## config.mk

```make
export PLATFORM = ihp-sg13g2
export DESIGN_NAME = mem_access_unit
export DESIGN_NICKNAME = d
export VERILOG_FILES = /design/src/rtl/mem_access_unit.sv
export SDC_FILE = /design/constraint.sdc
export NUM_CORES = 1
export LEC_CHECK = 0
export ABC_AREA = 0
export BUFFER_PORTS_ARGS = -buffer_cell sg13g2_buf_2
export CAP_MARGIN = 20
export CORE_ASPECT_RATIO = 2
export CORE_UTILIZATION = 40
export DETAILED_ROUTE_END_ITERATION = 16
export PLACE_DENSITY = 0.75
export SYNTH_ARGS = -nofsm -noshare
export SYNTH_HDL_FRONTEND = slang
export SYNTH_SLANG_ARGS = --single-unit
```

## constraint.sdc

```tcl
create_clock -name clk -period 1.1 [get_ports clk]
set_input_delay 0.11 -clock clk [delete_from_list [all_inputs] [get_ports clk]]
set_output_delay 0.11 -clock clk [all_outputs]
set_load 0.01 [all_outputs]
```

## src/rtl/mem_access_unit.sv

```systemverilog
// mem_access_unit: load/store sequencer between the CPU datapath and a
// word-wide memory bus. It classifies each request, runs one bus transaction
// with byte enables and replicated store data, extracts and extends load data,
// and reports misaligned, illegal and timed-out accesses as a one-cycle fault.
module mem_access_unit #(
  parameter int TIMEOUT_CYCLES = 255
) (
  input  logic        clk,
  input  logic        reset,
  input  logic        mem_read,
  input  logic        mem_write,
  input  logic [1:0]  size_in,
  input  logic        load_unsigned,
  input  logic [31:0] addr,
  input  logic [31:0] wdata,
  output logic        stall,
  output logic [31:0] rdata,
  output logic        fault,
  output logic [1:0]  fault_code,
  output logic        bus_req,
  output logic        bus_we,
  output logic [31:0] bus_addr,
  output logic [3:0]  bus_be,
  output logic [31:0] bus_wdata,
  input  logic        bus_ack,
  input  logic [31:0] bus_rdata
);

  localparam int CNT_W = (TIMEOUT_CYCLES < 2) ? 1 : $clog2(TIMEOUT_CYCLES + 1);
  localparam logic [CNT_W-1:0] CNT_LIMIT = CNT_W'(TIMEOUT_CYCLES);

  localparam logic [1:0] SZ_BYTE = 2'b00;
  localparam logic [1:0] SZ_HALF = 2'b01;
  localparam logic [1:0] SZ_BAD  = 2'b10;
  localparam logic [1:0] SZ_WORD = 2'b11;

  localparam logic [1:0] FC_MISALIGN = 2'b01;
  localparam logic [1:0] FC_TIMEOUT  = 2'b10;
  localparam logic [1:0] FC_ILLEGAL  = 2'b11;

  typedef enum logic [1:0] {
    IDLE = 2'd0,
    BUS  = 2'd1,
    DONE = 2'd2
  } state_t;

  state_t           state_reg, state_next;
  logic [CNT_W-1:0] cnt_reg, cnt_next;
  logic [1:0]       size_reg, size_next;
  logic [1:0]       lane_reg, lane_next;
  logic             uns_reg, uns_next;
  logic             bus_req_reg, bus_req_next;
  logic             bus_we_reg, bus_we_next;
  logic [31:0]      bus_addr_reg, bus_addr_next;
  logic [3:0]       bus_be_reg, bus_be_next;
  logic [31:0]      bus_wdata_reg, bus_wdata_next;
  logic [31:0]      rdata_reg, rdata_next;
  logic             fault_reg, fault_next;
  logic [1:0]       fault_code_reg, fault_code_next;

  logic        request;
  logic        req_illegal;
  logic        req_misaligned;
  logic [3:0]  be_calc;
  logic [31:0] wdata_lanes;
  logic [31:0] shifted;
  logic [31:0] load_ext;

  genvar gi;

  assign request        = mem_read | mem_write;
  assign req_illegal    = (size_in == SZ_BAD) | (mem_read & mem_write);
  assign req_misaligned = ((size_in == SZ_HALF) & addr[0]) |
                          ((size_in == SZ_WORD) & (addr[1:0] != 2'b00));

  // Stall holds the pipeline from the request cycle until the bus completes.
  assign stall = ~reset & (((state_reg == IDLE) & request) | (state_reg == BUS));

  // Byte enables for a store, positioned at the addressed lane.
  always_comb begin
    be_calc = 4'b1111;
    case (size_in)
      SZ_BYTE: be_calc = 4'b0001 << addr[1:0];
      SZ_HALF: be_calc = 4'b0011 << addr[1:0];
      default: be_calc = 4'b1111;
    endcase
  end

  // Store data is replicated across lanes so the enabled lanes carry the
  // right bytes regardless of address offset.
  generate
    for (gi = 0; gi < 4; gi++) begin : g_store_lane
      assign wdata_lanes[gi*8 +: 8] =
        (size_in == SZ_BYTE) ? wdata[7:0] :
        (size_in == SZ_HALF) ? wdata[(gi%2)*8 +: 8] :
                               wdata[gi*8 +: 8];
    end
  endgenerate

  // Load data: shift the addressed lane down, then sign- or zero-extend.
  assign shifted = bus_rdata >> {lane_reg, 3'b000};

  always_comb begin
    load_ext = bus_rdata;
    case (size_reg)
      SZ_BYTE: load_ext = {{24{~uns_reg & shifted[7]}}, shifted[7:0]};
      SZ_HALF: load_ext = {{16{~uns_reg & shifted[15]}}, shifted[15:0]};
      default: load_ext = bus_rdata;
    endcase
  end

  // Next-state and next-output logic for IDLE -> BUS -> DONE sequencing.
  always_comb begin
    state_next      = state_reg;
    cnt_next        = cnt_reg;
    size_next       = size_reg;
    lane_next       = lane_reg;
    uns_next        = uns_reg;
    bus_req_next    = bus_req_reg;
    bus_we_next     = bus_we_reg;
    bus_addr_next   = bus_addr_reg;
    bus_be_next     = bus_be_reg;
    bus_wdata_next  = bus_wdata_reg;
    rdata_next      = 32'h0;
    fault_next      = 1'b0;
    fault_code_next = 2'b00;

    case (state_reg)
      IDLE: begin
        if (request) begin
          if (req_illegal) begin
            state_next      = DONE;
            fault_next      = 1'b1;
            fault_code_next = FC_ILLEGAL;
          end else if (req_misaligned) begin
            state_next      = DONE;
            fault_next      = 1'b1;
            fault_code_next = FC_MISALIGN;
          end else begin
            state_next     = BUS;
            cnt_next       = CNT_W'(1);
            size_next      = size_in;
            lane_next      = addr[1:0];
            uns_next       = load_unsigned;
            bus_req_next   = 1'b1;
            bus_we_next    = mem_write;
            bus_addr_next  = {addr[31:2], 2'b00};
            bus_be_next    = mem_write ? be_calc : 4'b0000;
            bus_wdata_next = mem_write ? wdata_lanes : 32'h0;
          end
        end
      end

      BUS: begin
        if (bus_ack || (cnt_reg == CNT_LIMIT)) begin
          state_next     = DONE;
          cnt_next       = '0;
          bus_req_next   = 1'b0;
          bus_we_next    = 1'b0;
          bus_addr_next  = 32'h0;
          bus_be_next    = 4'b0000;
          bus_wdata_next = 32'h0;
          if (bus_ack) begin
            rdata_next = bus_we_reg ? 32'h0 : load_ext;
          end else begin
            fault_next      = 1'b1;
            fault_code_next = FC_TIMEOUT;
          end
        end else begin
          cnt_next = cnt_reg + 1'b1;
        end
      end

      DONE: begin
        state_next = IDLE;
      end

      default: begin
        state_next = IDLE;
      end
    endcase
  end

  // State register and registered outputs, cleared by synchronous reset.
  always_ff @(posedge clk) begin
    if (reset) begin
      state_reg      <= IDLE;
      cnt_reg        <= '0;
      size_reg       <= 2'b00;
      lane_reg       <= 2'b00;
      uns_reg        <= 1'b0;
      bus_req_reg    <= 1'b0;
      bus_we_reg     <= 1'b0;
      bus_addr_reg   <= 32'h0;
      bus_be_reg     <= 4'b0000;
      bus_wdata_reg  <= 32'h0;
      rdata_reg      <= 32'h0;
      fault_reg      <= 1'b0;
      fault_code_reg <= 2'b00;
    end else begin
      state_reg      <= state_next;
      cnt_reg        <= cnt_next;
      size_reg       <= size_next;
      lane_reg       <= lane_next;
      uns_reg        <= uns_next;
      bus_req_reg    <= bus_req_next;
      bus_we_reg     <= bus_we_next;
      bus_addr_reg   <= bus_addr_next;
      bus_be_reg     <= bus_be_next;
      bus_wdata_reg  <= bus_wdata_next;
      rdata_reg      <= rdata_next;
      fault_reg      <= fault_next;
      fault_code_reg <= fault_code_next;
    end
  end

  assign bus_req    = bus_req_reg;
  assign bus_we     = bus_we_reg;
  assign bus_addr   = bus_addr_reg;
  assign bus_be     = bus_be_reg;
  assign bus_wdata  = bus_wdata_reg;
  assign rdata      = rdata_reg;
  assign fault      = fault_reg;
  assign fault_code = fault_code_reg;

endmodule
```

==> summary.txt, run 1 <==
CTS
  • H-Tree Level Count: 5
  • CTS tree: done
  • Clock Sink Count: 118
  • Total clock buffers created by CTS: 49
  • Clock Tree Buf Depth: 3
  • Worst-Skew Late Latency: 0.38 ns
  • Clk root buf: buf_8
  • Clk slew on worst S/H paths: 0.02 ns

Final layout
  • Post-Layout Inst Area: 0.01991 mm2
  • Nets: 1414
  • # diodes: 0
  • Ratio of cells with drive above 1 in the final layout: 0.3194
  • Post-synthesis to final-layout area growth: 41.38%

Timing
  • Setup violators final: 0
  • Worst Max-Slew Pin Slew: 0.1949 ns
  • Final Hold Fails: 0
  • Slew HR: 0.9223
  • RSZ-0062 raised after global routing: true
  • Max Freq: 915.5 MHz
  • Final slew viol count: 0
  • Max-fanout violation count: 1
  • Final period utilization: 0.9930
  • Min Tclk post-route: 1.092 ns
  • Worst Skew: 0.01508 ns
  • Final hold slack: 0.02713 ns

Min path
  • Hold Crit Class: in -> reg
  • WHS Path Cells: 3
  • Hold_sp: addr[24]
  • WHS Endpoint: bus_addr[24]$_SDFFE_PP0P_

Placed design
  • RePlAce Congestion: 0.5618
  • Placed cell area: 0.01731 mm2
  • Dpl hpwl: 29090 um
  • PortBufs: 207

Synthesis
  • Syn Inst Count: 806
  • Post-synthesis simple-gate area fraction: 0.2767
  • Syn Area/Cell: 17.47 um2
  • Post-synthesis mux area share: 0.06326
  • Seq/Total Area, Yosys: 0.4105
  • Distinct cells, synth: 37
  • Cell area after synthesis: 0.01408 mm2
  • Seq cells post-synth: 118
  • Ys flop type: dfrbpq_1
  • Ys Warns: 1
  • Main combinational cell family by area after synthesis: simple AND/OR/NAND/NOR gates
  • Xor/xnor share of the synthesized area: 0.001031
  • Compound-Gate Fraction of Synth Area: 0.1410

Run status
  • Outcome: finished with violations
  • Failing checks: fanout limit

Critical path
  • CP startpoint kind: register
  • CP endpoint kind: register
  • Slowest Stage Delay on Critical Path: 0.20 ns
  • RR Startpoint: state_reg[0]$_SDFFE_PP0P_
  • Worst-path cell chain: buf_2 > nand2b_1 > nor2_2 > buf_8 > nand4_1 > a221oi_1
  • Crit Path Class: reg -> reg
  • Crit-path max FO: 6
  • Reg2reg setup slack: 0.008 ns
  • Worst EP required: 1.32 ns
  • Reg2reg end: cnt_reg[6]$_SDFFE_PP0P_
  • Crit path launch: state_reg[0]$_SDFFE_PP0P_
  • R2R cell count: 6
  • CP max stage cell: dfrbpq_2
  • Arr. time, crit path: 1.31 ns

Die
  • Tap Count: 0
  • FP Rows: 69
  • Die height: 300.4 um
  • Core area: 0.03443 mm2
  • DIE AREA: 0.05036 mm2
  • Num ports: 210
  • Die width: 167.7 um
  • Initial core utilization: 0.4091

GRT
  • Initial antenna violation count: 0
  • First-pass GRT wire length: 56690 um
  • Number of global-route vias before repair: 7618
  • Largest net degree at the start of global routing: 17
  • Overall Global Routing Usage: 0.1015
  • GRT overflow: 0

Run
  • Max cap viols: 0

Route
  • Drt first pass iters: 5
  • DRC: 0
  • Wirelength per Cell: 28.94 um
  • Vias/cell: 5.880
  • Initial drt markers: 662
  • Antenna-violating nets left: 0
  • Via count: 7750
  • Routed WL: 38140 um

Power and ir drop
  • LEAKAGE: 1068 nW
  • Peak VDD IR: 0.01155 V
  • Power Dens Cells: 706.0 mW/mm2
[cells in the mapped netlist, types with 2 or more instances]
master | n | area, um2
buf_4 | 16 | 232.2
mux2_1 | 47 | 852.8
a221oi_1 | 82 | 1190
buf_8 | 22 | 518.9
dfrbpq_1 | 118 | 5781
nand3b_1 | 7 | 88.91
nand2_1 | 10 | 72.58
nor2b_1 | 11 | 99.79
and4_1 | 3 | 43.55
a21oi_1 | 21 | 190.5
a21o_1 | 20 | 254.0
and2_1 | 13 | 117.9
nand4_1 | 5 | 54.43
buf_2 | 25 | 226.8
buf_1 | 28 | 203.2
or3_1 | 66 | 838.3
nor2_1 | 39 | 283.0
and3_1 | 73 | 927.2
nor4_1 | 2 | 21.77
nand3_1 | 5 | 45.36
o21ai_1 | 24 | 217.7
buf_16 | 5 | 226.8
nor2_2 | 42 | 457.2
inv_1 | 14 | 76.20
a22oi_1 | 11 | 119.3
nor3_1 | 7 | 63.50
nand2b_1 | 80 | 725.8
[per-layer routing]
metal   part of all wire  vias to the layer above  GRT usage  wire length, um
Metal1                 -                     3927          -                -
Metal5           0.00042                        -          0               16
Metal2              0.54                     3503     0.2749            20580
Metal3              0.40                      315     0.1379            15110
Metal4             0.064                        5    0.01059             2435
[cell usage in the layout (no fill, tap or decap), types with 3 or more instances in the layout]
cell type,Yosys,final
a21o_1,20,19
a21oi_1,21,19
a221oi_1,82,82
a22oi_1,11,11
and2_1,13,12
and3_1,73,71
and4_1,3,3
buf_1,28,85
buf_16,5,18
buf_2,25,251
buf_4,16,16
buf_8,22,72
dfrbpq_1,118,114
dfrbpq_2,0,4
dlygate4sd3_1,0,39
inv_1,14,23
mux2_1,47,47
nand2_1,10,10
nand2b_1,80,79
nand3_1,5,5
nand3b_1,7,7
nand4_1,5,5
nor2_1,39,38
nor2_2,42,43
nor2b_1,11,9
nor2b_2,1,3
nor3_1,7,4
nor3_2,1,4
o21ai_1,24,24
or3_1,66,66
tiehi,1,118
[worst max path at each step]
stage          cells past startpoint                         end
6_report                           6     cnt_reg[6]$_SDFFE_PP0P_
3_3_place_gp                       7  bus_wdata[13]$_SDFFE_PP0P_
4_1_cts                            5                       stall
2_1_floorplan                      7        rdata[22]$_SDFF_PP0_
3_5_place_dp                       6  bus_wdata[15]$_SDFFE_PP0P_
5_1_grt                            5                       stall
[layout make-up]
type | instances | area [um2]
fillers | 1835 | 14520
clock buffers | 49 | 1504
multi-input cells | 575 | 6842
clock inverters | 10 | 54.43
tie cells | 120 | 870.9
repair buffers | 432 | 4774
flip-flops and latches | 118 | 5788
inverters | 14 | 78.02
[critical path, delay by kind of cell, from the launching register on]
family                 cells  cell delay, ns
flip-flops                 1            0.20
AO/OA/AOI/OAI              1            0.17
AND/OR/NAND/NOR            3            0.36
buffers and inverters      2            0.22
[through the flow]
step	TNS (ns)	total power, mW	util	instances	setup slack [ns]
6_report	0	14.06	0.5783	1318	0.007714
3_5_place_dp	-1.810	7.816	0.5027	1203	-0.04656
4_1_cts	-0.01548	14.03	0.5712	1308	-0.01237
3_3_place_gp	-2.083	7.794	0.5027	1203	-0.05268
2_1_floorplan	0	7.141	-	924	0.007013
5_1_grt	-0.2246	14.51	0.5783	1318	-0.04413
[repair_timing]
| action | CTS | global route |
|---|---|---|
| setup endpoints to repair | 50 | 94 |
| hold buffers | 39 | 0 |
| pin swaps | 4 | 9 |
| resized for setup | 18 | 38 |
| setup buffers | 8 | 10 |
| endpoints found under the hold margin | 39 | 0 |
[where the power goes]
group	switching (mW)	internal (mW)
clock	1.77	4.33
combinational	0.895	0.933
sequential	0.0764	6.06
[logic make-up after synthesis]
group                     after synthesis
and+or+nand+nor                       367
buffers and inverters                 111
xor gates and xnor gates                1
muxes                                  48
DFF                                   118
other                                   2
AOI/OAI and AO/OA                     159
(Power assumes the default switching activity.)
==> inputs of run 2 (changes only) <==
Settings changed: CORE_ASPECT_RATIO 2 to 1.5, CORE_UTILIZATION 40 to 50, PLACE_DENSITY 0.75 to 0.89.
==> run 2 against run 1 <==
The flow finishes with violations (fanout limit, setup timing). Non-clock buffer count down 2. Count of clock-buffer cells in the layout unchanged. Register-to-register slack worse by 0.08 ns. Critical path depth up 2. Sequential power about the same. Global-route usage up 2.1 points. Sequential cell count unchanged. Cell count down 0.15%. Die area down 18%. Combinational power up 2%. Worst setup slack worse by 0.080 ns. Critical path type unchanged. Largest power group unchanged.
==> summary.txt, run 2 (synthesized netlist as in run 1, its figures left out) <==
Route
  • Via count: 8193 (was 7750)
  • Routed WL: 39740 um (was 38140 um)
  • DRC: 0 (unchanged)
  • Vias/cell: 6.226 (was 5.880)
  • Initial drt markers: 720 (was 662)
  • Antenna-violating nets left: 0 (unchanged)
  • Drt first pass iters: 5 (unchanged)
  • Wirelength per Cell: 30.20 um (was 28.94 um)

Timing
  • Final worst slack: -0.07245 ns (was 0.007714 ns)
  • Final period utilization: 1.066 (was 0.9930)
  • Worst Max-Slew Pin Slew: 0.2289 ns (was 0.1949 ns)
  • Min Tclk post-route: 1.172 ns (was 1.092 ns)
  • Slew HR: 0.9087 (was 0.9223)
  • Final slew viol count: 0 (unchanged)
  • Max-fanout violation count: 1 (unchanged)
  • Setup TNS: -2.245 ns (was 0 ns)
  • Final Hold Fails: 0 (unchanged)
  • Setup violators final: 65 (was 0)
  • RSZ-0062 raised after global routing: true (unchanged)
  • Worst Skew: 0.01057 ns (was 0.01508 ns)
  • Max Freq: 852.9 MHz (was 915.5 MHz)

Run status
  • Failing checks: fanout limit, setup timing (was fanout limit)
  • Outcome: finished with violations (unchanged)

CTS
  • H-Tree Level Count: 5 (unchanged)
  • CTS tree: done (unchanged)
  • Clock Sink Count: 118 (unchanged)
  • Worst-Skew Late Latency: 0.37 ns (was 0.38 ns)
  • Clk root buf: buf_8 (unchanged)
  • Clock Tree Buf Depth: 3 (unchanged)
  • Clk slew on worst S/H paths: 0.03 ns (was 0.02 ns)
  • Total clock buffers created by CTS: 49 (unchanged)

GRT
  • Number of global-route vias before repair: 8069 (was 7618)
  • Largest net degree at the start of global routing: 17 (unchanged)
  • GRT overflow: 0 (unchanged)
  • First-pass GRT wire length: 57810 um (was 56690 um)
  • Initial antenna violation count: 0 (unchanged)
  • Overall Global Routing Usage: 0.1227 (was 0.1015)

Final layout
  • Register area: 0.005792 mm2 (was 0.005788 mm2)
  • # diodes: 0 (unchanged)
  • Ratio of cells with drive above 1 in the final layout: 0.3237 (was 0.3194)
  • Multi-input logic area: 0.006851 mm2 (was 0.006842 mm2)
  • Layout Utilization: 0.7190 (was 0.5783)
  • Commonest non-fill, non-tap cell in the layout: buf_2 (unchanged)
  • Post-synthesis to final-layout area growth: 42.05% (was 41.38%)
  • Nets: 1412 (was 1414)
  • Fill count: 1167 (was 1835)
  • Final Non-Filler Cells: 1316 (was 1318)
  • Most frequent cells in the layout: buf_2, tiehi, dfrbpq_1, buf_1, a221oi_1 (unchanged)

Critical path
  • Reg2reg end: cnt_reg[4]$_SDFFE_PP0P_ (was cnt_reg[6]$_SDFFE_PP0P_)
  • CP endpoint kind: register (unchanged)
  • RR Startpoint: state_reg[0]$_SDFFE_PP0P_ (unchanged)
  • R2R cell count: 8 (was 6)
  • Crit-path max FO: 6 (unchanged)
  • Reg2reg setup slack: -0.07 ns (was 0.008 ns)
  • Crit Path Class: reg -> reg (unchanged)
  • Crit path launch: state_reg[0]$_SDFFE_PP0P_ (unchanged)
  • Worst EP required: 1.31 ns (was 1.32 ns)
  • Arr. time, crit path: 1.38 ns (was 1.31 ns)
  • CP startpoint kind: register (unchanged)
  • Worst setup path end: cnt_reg[4]$_SDFFE_PP0P_ (was cnt_reg[6]$_SDFFE_PP0P_)

Power and ir drop
  • PnR Total Power: 14.12 mW (was 14.06 mW)
  • Peak VDD IR: 0.02242 V (was 0.01155 V)
  • LEAKAGE: 680.6 nW (was 1068 nW)
  • Power Dens Cells: 705.6 mW/mm2 (was 706.0 mW/mm2)

Placed design
  • Dpl cells: 1209 (was 1203)
  • RePlAce Congestion: 0.5442 (was 0.5618)
  • PortBufs: 207 (unchanged)
  • Pre-CTS worst setup slack: -0.2388 ns (was -0.04656 ns)
  • Dpl hpwl: 27700 um (was 29090 um)

Die
  • Die height: 240.6 um (was 300.4 um)
  • Core area: 0.02783 mm2 (was 0.03443 mm2)
  • Num ports: 210 (unchanged)
  • Initial core utilization: 0.5061 (was 0.4091)
  • Die width: 172.0 um (was 167.7 um)
  • Tap Count: 0 (unchanged)
  • FP Rows: 54 (was 69)
  • DIE AREA: 0.04138 mm2 (was 0.05036 mm2)

Min path
  • Hold Crit Class: in -> reg (unchanged)

Run
  • Max cap viols: 0 (unchanged)
[run 2: cell types whose count changed in the layout (fill, tap and decap cells not counted), sizes merged]
| cell | previous run | this run |
|---|---|---|
| buf | 442 | 455 |
| dlygate4sd3 | 39 | 24 |
[run 2: worst min path at each step]
stage | cells past startpoint | to | start
global route | 3 | uns_reg$_SDFFE_PP0P_ | load_unsigned
detailed placement | 3 | rdata[7]$_SDFF_PP0_ | bus_rdata[7]
global placement | 3 | rdata[7]$_SDFF_PP0_ | bus_rdata[7]
CTS | 4 | rdata[3]$_SDFF_PP0_ | bus_rdata[3]
floorplan | 2 | rdata[7]$_SDFF_PP0_ | bus_rdata[7]
finish | 4 | rdata[1]$_SDFF_PP0_ | bus_rdata[1]
[run 2: report_power, final]
part / internal [mW] / switching [mW]
Sequential: 6.06 / 0.0803
Clock: 4.33 / 1.78
Combinational: 0.948 / 0.925
Total: 11.3 / 2.78
[run 2: final cells by class]
class / count / area share
inverter: 14 / 0.003809
timing repair buffer: 430 / 0.2428
sequential: 118 / 0.2895
tie: 120 / 0.04353
multi-input combinational: 575 / 0.3425
clock buffer: 49 / 0.07519
clock inverter: 10 / 0.002721
[run 2: timing repair]
item                                   in CTS  in global routing
cloned                                      0                  0
setup endpoints to repair                  89                 96
setup buffers                              13                 13
gates resized for setup                    44                 46
hold buffers                               24                  0
endpoints found under the hold margin      24                  0
pin swaps                                   9                 41
[run 2: per-layer routing]
metal | up-vias | GRT usage | routed length [um]
Metal3 | 448 | 0.1632 | 14890
Metal1 | 3919 | - | -
Metal4 | 8 | 0.01731 | 3491
Metal5 | - | 0 | 35
Metal2 | 3818 | 0.3272 | 21320
[run 2: per-stage QoR]
step / instance area (um2) / hold WS (ns)
2_1_floorplan: 14940 / 0.2199
3_3_place_gp: 17260 / 0.3071
3_5_place_dp: 17270 / 0.3082
4_1_cts: 19600 / 0.000007438
5_1_grt: 20010 / 0.009951
6_report: 20010 / 0.02410
[run 2: worst max-delay path, cell delays in order, from the launching register on]
cell and delay (ns):
dfrbpq_2 0.21, buf_1 0.10, buf_8 0.08, nand2b_1 0.11
nor2_2 0.14, buf_1 0.10, buf_1 0.07, nand2_1 0.05
a221oi_1 0.15
==> inputs of run 3 (changes only) <==
Clock period 1.1 ns to 1.05 ns, I/O delays scaled along.
==> run 3 against run 2 <==
The run still ends with fanout limit, setup timing unresolved. Critical path depth decreased by 3. Register-to-register slack barely moved. Sequential cell count stayed put.
==> summary.txt, run 3 (synthesized netlist as in run 1, its figures left out) <==
Timing
  • Slew HR: 0.9045 (was 0.9087)
  • Final slew viol count: 0 (unchanged)
  • Max Freq: 889.2 MHz (was 852.9 MHz)
  • Min Tclk post-route: 1.125 ns (was 1.172 ns)
  • Final period utilization: 1.071 (was 1.066)
  • Final Hold Fails: 0 (unchanged)
  • Setup TNS: -3.288 ns (was -2.245 ns)
  • Worst Skew: 0.008016 ns (was 0.01057 ns)
  • Max-fanout violation count: 1 (unchanged)
  • Final worst slack: -0.07465 ns (was -0.07245 ns)
  • Worst Max-Slew Pin Slew: 0.2395 ns (was 0.2289 ns)
  • Setup violators final: 95 (was 65)
  • RSZ-0062 raised after global routing: true (unchanged)
  • Final hold slack: 0.02342 ns (was 0.02410 ns)

Final layout
  • Layout Utilization: 0.7272 (was 0.7190)
  • Ratio of cells with drive above 1 in the final layout: 0.3251 (was 0.3237)
  • Post-synthesis to final-layout area growth: 43.67% (was 42.05%)
  • # diodes: 0 (unchanged)
  • Nets: 1428 (was 1412)
  • Most frequent cells in the layout: buf_2, tiehi, dfrbpq_1, buf_1, a221oi_1 (unchanged)
  • Commonest non-fill, non-tap cell in the layout: buf_2 (unchanged)
  • Post-Layout Inst Area: 0.02023 mm2 (was 0.02001 mm2)

CTS
  • Clock Tree Buf Depth: 3 (unchanged)
  • Clock Sink Count: 118 (unchanged)
  • CTS tree: done (unchanged)
  • Clk slew on worst S/H paths: 0.02 ns (was 0.03 ns)
  • H-Tree Level Count: 5 (unchanged)
  • Clk root buf: buf_8 (unchanged)
  • Total clock buffers created by CTS: 49 (unchanged)
  • Worst-Skew Late Latency: 0.37 ns (about the same)

Route
  • Vias/cell: 6.285 (was 6.226)
  • Initial drt markers: 846 (was 720)
  • Drt first pass iters: 5 (unchanged)
  • Routed WL: 40710 um (was 39740 um)
  • Via count: 8371 (was 8193)
  • Wirelength per Cell: 30.56 um (was 30.20 um)
  • Antenna-violating nets left: 0 (unchanged)
  • DRC: 0 (unchanged)

Critical path
  • Arr. time, crit path: 1.37 ns (was 1.38 ns)
  • CP startpoint kind: register (unchanged)
  • Worst-path cell chain: mux2_1 > mux4_1 > and3_2 > buf_8 > a21o_1 (was buf_1 > buf_8 > nand2b_1 > nor2_2 > buf_1 > buf_1 > nand2_1 > a221oi_1)
  • Worst path bufs/invs: 1 (was 4)
  • Reg2reg setup slack: -0.07 ns (about the same)
  • CP max stage cell: dfrbpq_2 (unchanged)
  • Crit Path Class: reg -> reg (unchanged)
  • WP depth: 5 (was 8)
  • CP endpoint kind: register (unchanged)
  • RR Startpoint: lane_reg[0]$_SDFFE_PP0P_ (was state_reg[0]$_SDFFE_PP0P_)
  • Reg2reg end: rdata[31]$_SDFF_PP0_ (was cnt_reg[4]$_SDFFE_PP0P_)
  • Slowest Stage Delay on Critical Path: 0.24 ns (was 0.21 ns)
  • Family with the most delay on the worst path: multiplexers (was buffers and inverters)
  • Crit path launch: lane_reg[0]$_SDFFE_PP0P_ (was state_reg[0]$_SDFFE_PP0P_)
  • Worst setup path end: rdata[31]$_SDFF_PP0_ (was cnt_reg[4]$_SDFFE_PP0P_)
  • R2R cell count: 5 (was 8)
  • Worst EP required: 1.29 ns (was 1.31 ns)
  • Crit-path max FO: 7 (was 6)

GRT
  • Number of global-route vias before repair: 7978 (was 8069)
  • Metal4 Use GR: 0.01582 (was 0.01731)
  • Metal3 Use GR: 0.1649 (was 0.1632)
  • GRT overflow: 0 (unchanged)
  • Largest net degree at the start of global routing: 17 (unchanged)
  • GR peak layer: Metal2 (unchanged)
  • Overall Global Routing Usage: 0.1242 (was 0.1227)
  • Metal2 Use GR: 0.3333 (was 0.3272)
  • First-pass GRT wire length: 58330 um (was 57810 um)
  • Initial antenna violation count: 0 (unchanged)

Power and ir drop
  • Peak VDD IR: 0.008860 V (was 0.02242 V)
  • PnR Total Power: 14.87 mW (was 14.12 mW)
  • Power Dens Cells: 734.9 mW/mm2 (was 705.6 mW/mm2)
  • LEAKAGE: 679.7 nW (was 680.6 nW)

Die
  • Core area: 0.02783 mm2 (unchanged)
  • Initial core utilization: 0.5061 (unchanged)
  • Die height: 240.6 um (unchanged)
  • Die width: 172.0 um (unchanged)
  • FP Rows: 54 (unchanged)
  • Num ports: 210 (unchanged)
  • DIE AREA: 0.04138 mm2 (unchanged)
  • Tap Count: 0 (unchanged)

Placed design
  • PortBufs: 207 (unchanged)
  • Placed cell area: 0.01744 mm2 (was 0.01727 mm2)
  • RePlAce Congestion: 0.5557 (was 0.5442)
  • Dpl hpwl: 28150 um (was 27700 um)

Run status
  • Failing checks: fanout limit, setup timing (unchanged)
  • Outcome: finished with violations (unchanged)

Run
  • Max cap viols: 0 (unchanged)

Min path
  • Hold Crit Class: in -> reg (unchanged)
run 3: per-stage QoR:
stage	instances	worst slack, ns
after floorplan	924	-0.04105
after global placement	1221	-0.09469
after detailed placement	1223	-0.1948
after CTS	1323	-0.06067
after global routing	1332	-0.1293
final	1332	-0.07465
run 3: how the worst min path moves through the flow:
| stage | from | endpoint | cells after the start |
|---|---|---|---|
| 5_1_grt | addr[10] | bus_addr[10]$_SDFFE_PP0P_ | 3 |
| 2_1_floorplan | bus_rdata[7] | rdata[7]$_SDFF_PP0_ | 2 |
| 6_report | addr[23] | bus_addr[23]$_SDFFE_PP0P_ | 3 |
| 4_1_cts | load_unsigned | uns_reg$_SDFFE_PP0P_ | 3 |
| 3_5_place_dp | bus_rdata[7] | rdata[7]$_SDFF_PP0_ | 3 |
| 3_3_place_gp | bus_rdata[7] | rdata[7]$_SDFF_PP0_ | 3 |
run 3: timing repair:
item                                   4_1_cts  5_1_grt
gates resized for setup                     43       38
pin swaps                                   32       35
endpoints found under the hold margin       26        0
setup buffers                               15        9
hold buffers                                26        0
setup endpoints to repair                   82      102
run 3: final cells by class:
class	instances	area [um2]
clock buffer	49	1504
clock inverter	10	54.43
sequential	118	5792
timing repair buffer	446	5060
multi-input combinational	575	6877
inverter	14	76.20
tie	120	870.9
fill	1125	7591
run 3: metal layers:
layer,routed length (um),share of wire
Metal4,4283,0.11
Metal5,12,0.00029
Metal2,21140,0.52
Metal3,15270,0.38
run 3: power by group:
group | switching (mW) | total (mW) | internal (mW)
Combinational | 0.997 | 2.03 | 1.03
Sequential | 0.0812 | 6.43 | 6.34
Clock | 1.88 | 6.41 | 4.54
Total | 2.96 | 14.9 | 11.9
run 3: worst min-delay path: stages:
cell and delay (ns):
buf_2 0.05, and3_1 0.10, or3_1 0.07
